--- src/rtl/mem_port_arbiter.sv ---
// Two-requester arbiter for the shared DDR2 user port: holds ownership across
// multi-command sequences, routes read data and flags protocol violations.
module mem_port_arbiter #(
    parameter int OUTS_W = 3
) (
    input  logic        clk,
    input  logic        reset,
    input  logic        a_req,
    input  logic        b_req,
    output logic        a_gnt,
    output logic        b_gnt,
    input  logic [29:0] a_addr,
    input  logic [29:0] b_addr,
    input  logic        a_read_write,
    input  logic        b_read_write,
    input  logic        a_mem_op,
    input  logic        b_mem_op,
    input  logic [31:0] a_data_out,
    input  logic [31:0] b_data_out,
    output logic        a_ready,
    output logic        b_ready,
    output logic        a_data_ready,
    output logic        b_data_ready,
    output logic [31:0] a_data_in,
    output logic [31:0] b_data_in,
    input  logic        pX_ready,
    input  logic [31:0] pX_data_in,
    input  logic        pX_data_ready,
    output logic [29:0] pX_addr,
    output logic        pX_read_write,
    output logic        pX_mem_op,
    output logic [31:0] pX_data_out,
    output logic        busy,
    output logic        proto_err
);

    typedef enum logic [1:0] {IDLE, GRANT_A, GRANT_B, TURN} state_t;

    state_t              state_q, state_d;
    logic                last_b_q, last_b_d;
    logic [OUTS_W-1:0]   outs_q, outs_d;
    logic                op_prev_q, op_prev_d;
    logic                err_q, err_d;

    logic                fwd_op;
    logic                rd_start;
    logic                rel_ok;

    assign a_gnt = (state_q == GRANT_A);
    assign b_gnt = (state_q == GRANT_B);
    assign busy  = (state_q != IDLE);
    assign proto_err = err_q;

    assign a_ready      = a_gnt & pX_ready;
    assign b_ready      = b_gnt & pX_ready;
    assign a_data_ready = a_gnt & pX_data_ready;
    assign b_data_ready = b_gnt & pX_data_ready;
    assign a_data_in    = pX_data_in;
    assign b_data_in    = pX_data_in;

    // Port mux; an unowned port is parked as an idle read at address 0.
    always_comb begin
        fwd_op        = 1'b0;
        pX_addr       = '0;
        pX_read_write = 1'b1;
        pX_data_out   = '0;
        if (a_gnt) begin
            fwd_op        = a_mem_op;
            pX_addr       = a_addr;
            pX_read_write = a_read_write;
            pX_data_out   = a_data_out;
        end else if (b_gnt) begin
            fwd_op        = b_mem_op;
            pX_addr       = b_addr;
            pX_read_write = b_read_write;
            pX_data_out   = b_data_out;
        end
    end

    assign pX_mem_op = fwd_op & ~reset;
    assign rd_start  = fwd_op & ~op_prev_q & pX_read_write;
    assign rel_ok    = (outs_q == '0) & ~fwd_op & pX_ready;

    always_comb begin
        state_d   = state_q;
        last_b_d  = last_b_q;
        outs_d    = outs_q;
        op_prev_d = fwd_op;
        err_d     = err_q;

        if ((a_mem_op & ~a_gnt) | (b_mem_op & ~b_gnt))
            err_d = 1'b1;

        // Simultaneous start and return leave the count unchanged.
        if (rd_start & ~pX_data_ready) begin
            if (outs_q == '1) err_d = 1'b1;
            else              outs_d = outs_q + 1'b1;
        end else if (pX_data_ready & ~rd_start) begin
            if (outs_q == '0) err_d = 1'b1;
            else              outs_d = outs_q - 1'b1;
        end else if (pX_data_ready & rd_start & (outs_q == '0)) begin
            err_d = 1'b1;
        end

        unique case (state_q)
            IDLE: begin
                if (a_req & (~b_req | last_b_q)) state_d = GRANT_A;
                else if (b_req)                  state_d = GRANT_B;
            end
            GRANT_A: begin
                if (~a_req & rel_ok) begin
                    state_d  = TURN;
                    last_b_d = 1'b0;
                end
            end
            GRANT_B: begin
                if (~b_req & rel_ok) begin
                    state_d  = TURN;
                    last_b_d = 1'b1;
                end
            end
            TURN:    state_d = IDLE;
            default: state_d = IDLE;
        endcase
    end

    always_ff @(posedge clk) begin
        if (reset) begin
            state_q   <= IDLE;
            last_b_q  <= 1'b1;
            outs_q    <= '0;
            op_prev_q <= 1'b0;
            err_q     <= 1'b0;
        end else begin
            state_q   <= state_d;
            last_b_q  <= last_b_d;
            outs_q    <= outs_d;
            op_prev_q <= op_prev_d;
            err_q     <= err_d;
        end
    end

endmodule

--- config.mk ---
export PLATFORM = ihp-sg13g2
export DESIGN_NAME = mem_port_arbiter
export DESIGN_NICKNAME = d
export VERILOG_FILES = /design/src/rtl/mem_port_arbiter.sv
export SDC_FILE = /design/constraint.sdc
export NUM_CORES = 1
export LEC_CHECK = 0
export ABC_AREA = 1
export BUFFER_PORTS_ARGS = -buffer_cell sg13g2_buf_2
export CAP_MARGIN = 10
export CORE_MARGIN = 22
export CORE_UTILIZATION = 35
export DETAILED_ROUTE_END_ITERATION = 8
export HOLD_SLACK_MARGIN = 0.06
export PLACE_DENSITY = 0.89
export SETUP_SLACK_MARGIN = 0.4
export SLEW_MARGIN = 20
export SYNTH_ARGS = -nofsm -noshare
export SYNTH_HDL_FRONTEND = slang
export SYNTH_SLANG_ARGS = --single-unit
--- constraint.sdc ---
create_clock -name clk -period 2.9 [get_ports clk]
set_input_delay 0.29 -clock clk [delete_from_list [all_inputs] [get_ports clk]]
set_output_delay 0.29 -clock clk [all_outputs]
set_load 0.1 [all_outputs]
* Word-level counts from Yosys, hierarchy flattened
Index checks and enable logic that the tools add are counted.
** Operators by class
- Reductions and logical operators :: 8
- Equality and inequality tests :: 9
- Muxes and demuxes :: 26
- Add/sub/neg operators :: 2
- Bitwise gates (word level) :: 29
** Operators with widths (number)
- $mux W32 :: 2
- $mux W30 :: 2
- $and A1 B1 Y1 :: 18
- $mux W1 :: 12
- $mux W3 :: 4
- $not A1 Y1 :: 9
- $reduce_and A3 Y1 :: 3
- $mux W2 :: 4
- $pmux W2 S4 :: 1
- $ne A2 B1 Y1 const B :: 3
- $reduce_bool A2 Y1 :: 3
- $eq A2 B2 Y1 const B :: 2
- $add A3 B1 Y3 const B :: 1
- $eq A3 B3 Y1 const B :: 1
- $logic_not A3 Y1 :: 1
- $ne A3 B3 Y1 const B :: 1
- $sub A3 B1 Y3 const B :: 1
- $eq A2 B1 Y1 const B :: 1
- $logic_not A2 Y1 :: 1
- $ne A2 B2 Y1 const B :: 1
- $or A1 B1 Y1 :: 2
- $pmux W1 S2 :: 1
** Storage, ports and cells
- Flip-flop bits (word level) :: 8

* Depth between registers and ports, before layout
Gate-level depths: netlist (run 1).
- Word-level depth :: 10
- Gate-level depth with buffers :: 10
- Gate-level depth less buffers :: 10

* Worst setup path before layout (run 1)
No wires, ideal clock.
- Path type :: register to output
- From :: reg state_q[0]
- To :: out pX_addr[0]
- Cell stages (with the launch flop) :: 6
- Arrival :: 1388 ps
- Data required time :: 2610 ps
- Path buffers :: 3
- Slack :: 1222 ps
- Path through :: dfrbpq_1 > buf_8 > nand2_2 > buf_1 > buf_1 > o21ai_1
** Between the ends
- Longest elaborated chain between the ends :: 3
** RTL lines
- start: declaration :: line 39 : state_t state_q, state_d;
- start signal: assignment :: line 135 : state_q <= state_d;
- $eq A2 B2 Y1 :: line 50 : assign b_gnt = (state_q == GRANT_B);
- $mux W30 :: line 72 : end else if (b_gnt) begin
- $mux W30 (*) :: line 67 : if (a_gnt) begin
- end: declaration :: line 29 : output logic [29:0] pX_addr,
Every way passes the cells marked *; elsewhere a longest branch is shown, timed or not.

* Worst setup path in the final report (run 1)
- From :: reg state_q[1]
- To :: out pX_addr[11]
Same word-level chain as after synthesis.

==> metrics.yaml, run 1 <==
antenna_found_initial: 0
initial_utilization_pct: 36.0
synth_cells: 360
dpl_worst_slack_ns: 1.20
peakVddDrop_mv: 7.16
period_share_pct: 63.9
status: "complete, no violations"
ys_seq_area_share_pct: 13.0
synth.area.top_cells: "o21ai_1 (20%), nand2_1 (19%), buf_1 (18%), inv_1 (14%), dfrbpq_1 (13%)"
metal4WireLength_um: 497
die_width_um: 137
cp-start-kind: "flip-flop"
report.final.slew_viol_count: 0
synth_area_mm2: 0.00302
fin_ws_ns: 1.05
drv_fanout: 0
dpl.hpwl_um: 12000
grt_pass1_wl_um: 18200
p_sw_mw: 1.84
cts_tree: "done"
routed_wl_um: 13100
grt_start_max_net_pins: 9
r2r_start: "state_q[1]"
syn_area_per_cell_um2: 8.40
clk_pin_slew_worst_paths_ns: 0.04
min_to: "state_q[0]"
power_frac_clock_pct: 2.5
synth_cell_types: 21
worst_slew_pin_slew_ns: 0.266
cp_max_fo: 8
hold_viol_final: 0
drt-vias-per-instance: 5.09
hold_path_class: "in -> reg"
final_cell_mix: "buf_2 (205), nand2_1 (81), inv_1 (75), o21ai_1 (68), buf_1 (20)"
rows: 24
swShare_pct: 74.3
rr_endpoint: "outs_q[2]"
wl_metal3_um: 5080
whs_ns: 0.295
cts_made_buffers: 3
drc: 0
portBuffers: 205
intPower_mw: 0.636
firstDrtPassIters: 4
endpoint_kind: "output port"
tns_ns: 0
yosysWarnings: 1
p_leak_nw: 269
cellPowerDensity_mw_per_mm2: 548
gr-total-overflow: 0
seq_power_share_pct: 8.7
grt_pass1_vias: 2334
design.core.area_mm2: 0.00840
drive_gt1_share_pct: 41.7
topRoutingLayerUsed: "Metal5"
min_period_ns: 1.85
path_class: "reg -> out"
drtIter0Drc: 164
insertion_delay_ns: 0.16
die_area_mm2: 0.0188
crit_arrival_ns: 1.56
boundaryPins: 302
synth_largest_type_area_fraction_pct: 20.4
gp_congestion: 0.612
grt_util_all_layers_pct: 8.91
required_ns: 2.61
nets: 684
ctsHoldBuffers: 0
fmax_mhz: 540
timing.reg2reg.setup_slack_ns: 1.42
rr_worst_depth: 11
setup_viol: 0
root_buffer: "buf_4"
vias: 2628
htree_levels: 1
antenna_cells: 0
area_growth_syn_to_layout_pct: 49.9
startpoint: "state_q[1]"
fin_util_pct: 53.9
cap_violations: 0
skew_ns: 0.00182
ant_nets: 0
cts_setup_buffers: 0
die_h_um: 137
min_from: "reset"
synth-main-ff-cell: "dfrbpq_1"
final_common_cell: "buf_2"
wl_per_cell_um: 25.5
cts_sinks: 8
max_slew_margin_pct: 89.4
pwr-share-comb_pct: 88.8
synth_area_leader_cell: "o21ai_1"
wl_metal2_um: 7560
ys_seq_elements: 8
rsz0062_at_grt: "false"
cts_resized: 0
num_tap_cells: 0
cts_max_path_buffers: 2
min_path_cells: 2
[layout make-up]
cell class / instances / area (um2)
timing repair buffer: 225 / 2000
tie: 8 / 58.1
inverter: 78 / 430
multi-input combinational: 194 / 1600
sequential: 8 / 392
clock buffer: 3 / 43.5
fill: 527 / 3870
[worst max-delay path by stage]
stage / to
4_1_cts: pX_addr[11]
3_3_place_gp: pX_addr[4]
5_1_grt: pX_addr[11]
2_1_floorplan: pX_addr[0]
6_report: pX_addr[11]
3_5_place_dp: pX_addr[11]
[cells in the mapped netlist, types with 2 or more instances]
library cell  number
nand2_1           81
buf_1             77
inv_1             75
o21ai_1           68
nor2_1            19
dfrbpq_1           8
a21oi_1            7
nand3_1            5
inv_2              3
nand4_1            3
nor2_2             2
nor2b_1            2
nor3_1             2
[critical path, cell delays in order (launching register included)]
cell,delay [ns]
dfrbpq_1,0.21
inv_2,0.07
nor2_1,0.23
buf_1,0.21
buf_1,0.13
buf_1,0.16
nand2_1,0.08
o21ai_1,0.06
buf_2,0.25
[logic make-up (layout without fill, tap and decap cells)]
| family | count (synthesis) | after routing | share of synthesized area [%] |
|---|---|---|---|
| AO/OA/AOI/OAI | 75 | 75 | 22.5 |
| XOR/XNOR | 1 | 1 | 0.480 |
| buffers and inverters | 157 | 306 | 33.8 |
| flip-flops | 8 | 8 | 13.0 |
| other | 1 | 8 | 0.240 |
| AND/OR/NAND/NOR | 118 | 118 | 30.0 |
[power by group through the flow]
stage,logic (mW),registers [mW],clock network (mW)
2_1_floorplan,1.90,0.214,0
3_3_place_gp,2.17,0.215,0
3_5_place_dp,2.20,0.217,0
4_1_cts,2.20,0.215,0.0645
5_1_grt,2.29,0.218,0.0688
6_report,2.20,0.216,0.0622
[routing by layer]
metal,track usage (%),vias up
Metal5,0,-
Metal3,12.2,106
Metal4,0.319,2
Metal1,-,1325
Metal2,24.7,1195
[state kept, by name, indices dropped and copies added, names as in the netlist]
register   cells
outs_q         3
state_q        2
last_b_q       1
op_prev_q      1
proto_err      1
[per-stage QoR]
stage               instances  power (mW)  instance area, um2
floorplan                 367        2.11                3070
global placement          513        2.39                4490
detailed placement        513        2.42                4490
CTS                       516        2.48                4530
global route              516        2.58                4530
finish                    516        2.48                4530
(Power assumes the default switching activity.)
==> run 2, diff against run 1 <==
Settings changed: CORE_UTILIZATION 35 to 29, PLACE_DENSITY 0.89 to 0.79.
Clock period 2.9 ns to 1.65 ns, I/O delays scaled along.
==> metrics.yaml, run 2 (synthesis gave the netlist of run 1 again) <==
min_period_ns: 1.24
vias: 2720
insertion_delay_ns: 0.16
tns_ns: 0
power_frac_clock_pct: 1.9
cp_max_fo: 8
ant_nets: 0
drtIter0Drc: 145
drt-vias-per-instance: 5.16
die_width_um: 146
gp_congestion: 0.635
grt_util_all_layers_pct: 8.75
largest-register: "outs_q"
root_buffer: "buf_4"
rsz0062_at_grt: "true"
hold_viol_final: 0
dpl.hpwl_um: 12400
fin_util_pct: 59.1
final_cell_mix: "buf_2 (156), nand2_1 (79), inv_1 (75), o21ai_1 (68), buf_8 (44)"
die_area_mm2: 0.0213
cap_violations: 0
clk_pin_slew_worst_paths_ns: 0.04
die_h_um: 146
fillers: 568
largest_register_ffs: 3
boundaryPins: 302
antenna_found_initial: 0
fmax_mhz: 804
design.core.area_mm2: 0.0100
cts_max_path_buffers: 2
gr-total-overflow: 0
report.final.slew_viol_count: 0
routed_wl_um: 14800
endpoint_kind: "output port"
p_leak_nw: 327
ctsHoldBuffers: 0
pwr-share-comb_pct: 91.6
cts_sinks: 8
path_class: "reg -> out"
area_growth_syn_to_layout_pct: 95.4
design_area_mm2: 0.00591
dpl_cell_area_mm2: 0.00492
drive_gt1_share_pct: 46.7
dpl_worst_slack_ns: 0.293
cellPowerDensity_mw_per_mm2: 976
power.total_mw: 5.77
max_slew_margin_pct: 88.3
final_common_cell: "buf_2"
htree_levels: 1
fin_ws_ns: 0.407
worst_slew_pin_slew_ns: 0.293
grt_pass1_vias: 2571
rows: 26
nets: 695
hold_path_class: "in -> reg"
drc: 0
final_cells: 527
setup_viol: 0
num_tap_cells: 0
seq_power_share_pct: 6.5
antenna_cells: 0
wl_per_cell_um: 28.0
whs_ns: 0.184
intPower_mw: 2.27
cts_tree: "done"
dpl.cell_count: 515
cts_made_buffers: 3
status: "complete, no violations"
skew_ns: 0.00142
drv_fanout: 0
cp-start-kind: "flip-flop"
required_ns: 1.48
portBuffers: 205
initial_utilization_pct: 30.2
reg_top3: "outs_q x3, state_q x2"
crit_arrival_ns: 1.08
grt_start_max_net_pins: 9
peakVddDrop_mv: 15.3
firstDrtPassIters: 4
grt_pass1_wl_um: 20300
period_share_pct: 75.3
p_sw_mw: 3.50
swShare_pct: 60.6
## run 2: changes by cell type in the layout (fill, tap and decap cells not counted), moves of 3 or more
cell	change
buf_8	+44
buf_4	+14
buf_16	+14
buf_1	-12
nor2_1	-3
nor2_2	+3
buf_2	-49
## run 2: final cells by class
| class | instances | area, um2 | share of cell area (%) |
|---|---|---|---|
| tie cells | 8 | 58.1 | 0.983 |
| inverters | 78 | 434 | 7.34 |
| flip-flops and latches | 8 | 396 | 6.70 |
| multi-input cells | 194 | 1630 | 27.5 |
| clock buffers | 3 | 43.5 | 0.737 |
| repair buffers | 236 | 3350 | 56.7 |
## run 2: path summary, 6_finish.rpt
kind | from | endpoint | slack [ns] | cells after the start
worst max register to register | state_q[0] | outs_q[0] | 0.48 | 10
worst max-delay path | state_q[1] | pX_data_out[3] | 0.41 | 6
worst min register to register | last_b_q | last_b_q | 0.34 | 2
worst min-delay path | reset | state_q[0] | 0.18 | 2
## run 2: repair_timing
action / in CTS / in global routing
setup buffers: 7 / 2
pin swaps: 9 / 12
endpoints found under the setup margin: 71 / 58
gates resized for setup: 100 / 29
## run 2: worst max-delay path, stage by stage, from the launching register on
cell and delay, ns:
dfrbpq_2 0.19, inv_4 0.04, nand2_2 0.09, buf_2 0.12, buf_4 0.10, o21ai_1 0.20
buf_8 0.17
## run 2: power groups by stage
| stage | sequential [mW] | combinational, mW | clock [mW] |
|---|---|---|---|
| 3_5_place_dp | 0.381 | 4.30 | 0 |
| 6_report | 0.375 | 5.28 | 0.110 |
| 2_1_floorplan | 0.377 | 3.44 | 0 |
| 4_1_cts | 0.376 | 4.99 | 0.114 |
| 5_1_grt | 0.380 | 5.47 | 0.121 |
| 3_3_place_gp | 0.378 | 4.26 | 0 |
## run 2: layer usage
| layer | up-vias | GRT usage (%) | routed length [um] | part of all wire, % |
|---|---|---|---|---|
| Metal4 | 4 | 0.108 | 505 | 3.4 |
| Metal3 | 103 | 12.8 | 5920 | 40 |
| Metal5 | - | 0 | 21 | 0.14 |
| Metal2 | 1261 | 23.5 | 8310 | 56 |
| Metal1 | 1352 | - | - | - |
==> run 3, diff against run 2 <==
Settings changed: CORE_UTILIZATION 29 to 32, PLACE_DENSITY 0.79 to 0.83.
Clock period 1.65 ns to 1.2 ns, I/O delays scaled along.
==> metrics.yaml, run 3 (synthesis gave the netlist of run 1 again) <==
peakVddDrop_mv: 18.7
boundaryPins: 302
die_area_mm2: 0.0199
largest-register: "outs_q"
max_slew_margin_pct: 87.8
hold_path_class: "in -> reg"
fmax_mhz: 800
skew_ns: 0.000712
vias: 3202
drc: 0
clk_pin_slew_worst_paths_ns: 0.04
violations: "setup timing"
cts_tree: "done"
wl_per_cell_um: 34.7
cellPowerDensity_mw_per_mm2: 1330
crit_arrival_ns: 1.13
fillers: 233
hold_viol_final: 0
gr-total-overflow: 0
grt_util_all_layers_pct: 12.2
drive_gt1_share_pct: 56.9
cts_max_path_buffers: 2
ant_nets: 0
required_ns: 1.08
htree_levels: 1
wl_metal2_um: 10700
insertion_delay_ns: 0.17
p_leak_nw: 224
worst_slew_pin_slew_ns: 0.307
fin_ws_ns: -0.0495
root_buffer: "buf_4"
drtIter0Drc: 294
area_growth_syn_to_layout_pct: 172
rows: 25
largest_register_ffs: 3
cts_sinks: 8
grt_start_max_net_pins: 9
report.final.slew_viol_count: 0
endpoint_kind: "output port"
setup_viol: 11
path_class: "reg -> out"
dpl.hpwl_um: 14400
routed_wl_um: 19200
gp_congestion: 0.597
final_cell_mix: "buf_2 (142), buf_16 (75), inv_1 (74), o21ai_1 (68), nand2_1 (42)"
num_tap_cells: 0
metal4WireLength_um: 1610
ctsHoldBuffers: 0
period_share_pct: 104
antenna_found_initial: 0
cp-start-kind: "flip-flop"
antenna_cells: 0
initial_utilization_pct: 33.0
portBuffers: 205
cp_max_fo: 4
tns_ns: -0.248
nets: 722
drt-vias-per-instance: 5.78
rsz0062_at_grt: "true"
die_width_um: 141
dpl_worst_slack_ns: -0.0246
grt_pass1_vias: 2878
wl_metal3_um: 6910
drv_fanout: 0
cap_violations: 0
reg_top3: "outs_q x3, state_q x2"
firstDrtPassIters: 5
final_common_cell: "buf_2"
cts_made_buffers: 3
min_period_ns: 1.25
grt_pass1_wl_um: 25500
status: "finished, violations left"
design.core.area_mm2: 0.00916
die_h_um: 141
[run 3: routing by layer]
| layer | share of wire (%) | vias to the layer above | track usage [%] |
|---|---|---|---|
| Metal1 | - | 1404 | - |
| Metal2 | 56 | 1548 | 35.0 |
| Metal3 | 36 | 246 | 15.1 |
| Metal4 | 8.4 | 4 | 1.59 |
| Metal5 | 0.094 | - | 0 |
[run 3: area by class of cell]
type | instances | area [um2] | share of cell area [%]
Timing Repair Buffer | 263 | 5470 | 66.5
Multi-Input combinational cell | 194 | 1810 | 22.0
Inverter | 78 | 446 | 5.43
Sequential cell | 8 | 396 | 4.81
Tie cell | 8 | 58.1 | 0.706
Clock buffer | 3 | 43.5 | 0.530
[run 3: what timing repair did]
item,4_1_cts,5_1_grt
gates cloned,0,0
pin swaps,18,18
setup buffers,18,4
resized for setup,99,35
endpoints found under the setup margin,78,79
[run 3: path summary, 6_finish.rpt]
check	end	cells past startpoint	slack [ns]	from
setup / recovery	pX_addr[24]	7	-0.05	state_q[1]
hold / removal	proto_err	2	0.16	reset
setup reg to reg	outs_q[0]	10	-0.02	state_q[1]
hold reg to reg	last_b_q	2	0.36	last_b_q
[run 3: where the power goes]
group | total [mW] | switching (mW) | internal [mW]
clock | 0.157 | 0.0652 | 0.0915
sequential | 0.530 | 0.0514 | 0.478
combinational | 10.3 | 5.42 | 4.85
[run 3: stage by stage]
| step | instances | util, % | total power [mW] | cell area, um2 | hold WS [ns] |
|---|---|---|---|---|---|
| 2_1_floorplan | 367 | - | 5.27 | 3190 | 0.173 |
| 3_3_place_gp | 529 | 76.5 | 9.05 | 7010 | 0.241 |
| 3_5_place_dp | 529 | 76.5 | 9.22 | 7010 | 0.241 |
| 4_1_cts | 550 | 86.9 | 10.5 | 7960 | 0.131 |
| 5_1_grt | 554 | 89.7 | 11.2 | 8220 | 0.159 |
| 6_report | 554 | 89.7 | 11.0 | 8220 | 0.156 |
[run 3: critical path, cell delays in order, from the launching register on]
cell and delay [ns]:
dfrbpq_2 0.19, inv_4 0.04, nand2_2 0.08, buf_4 0.10, buf_8 0.08, buf_8 0.07
o21ai_1 0.23, buf_16 0.16
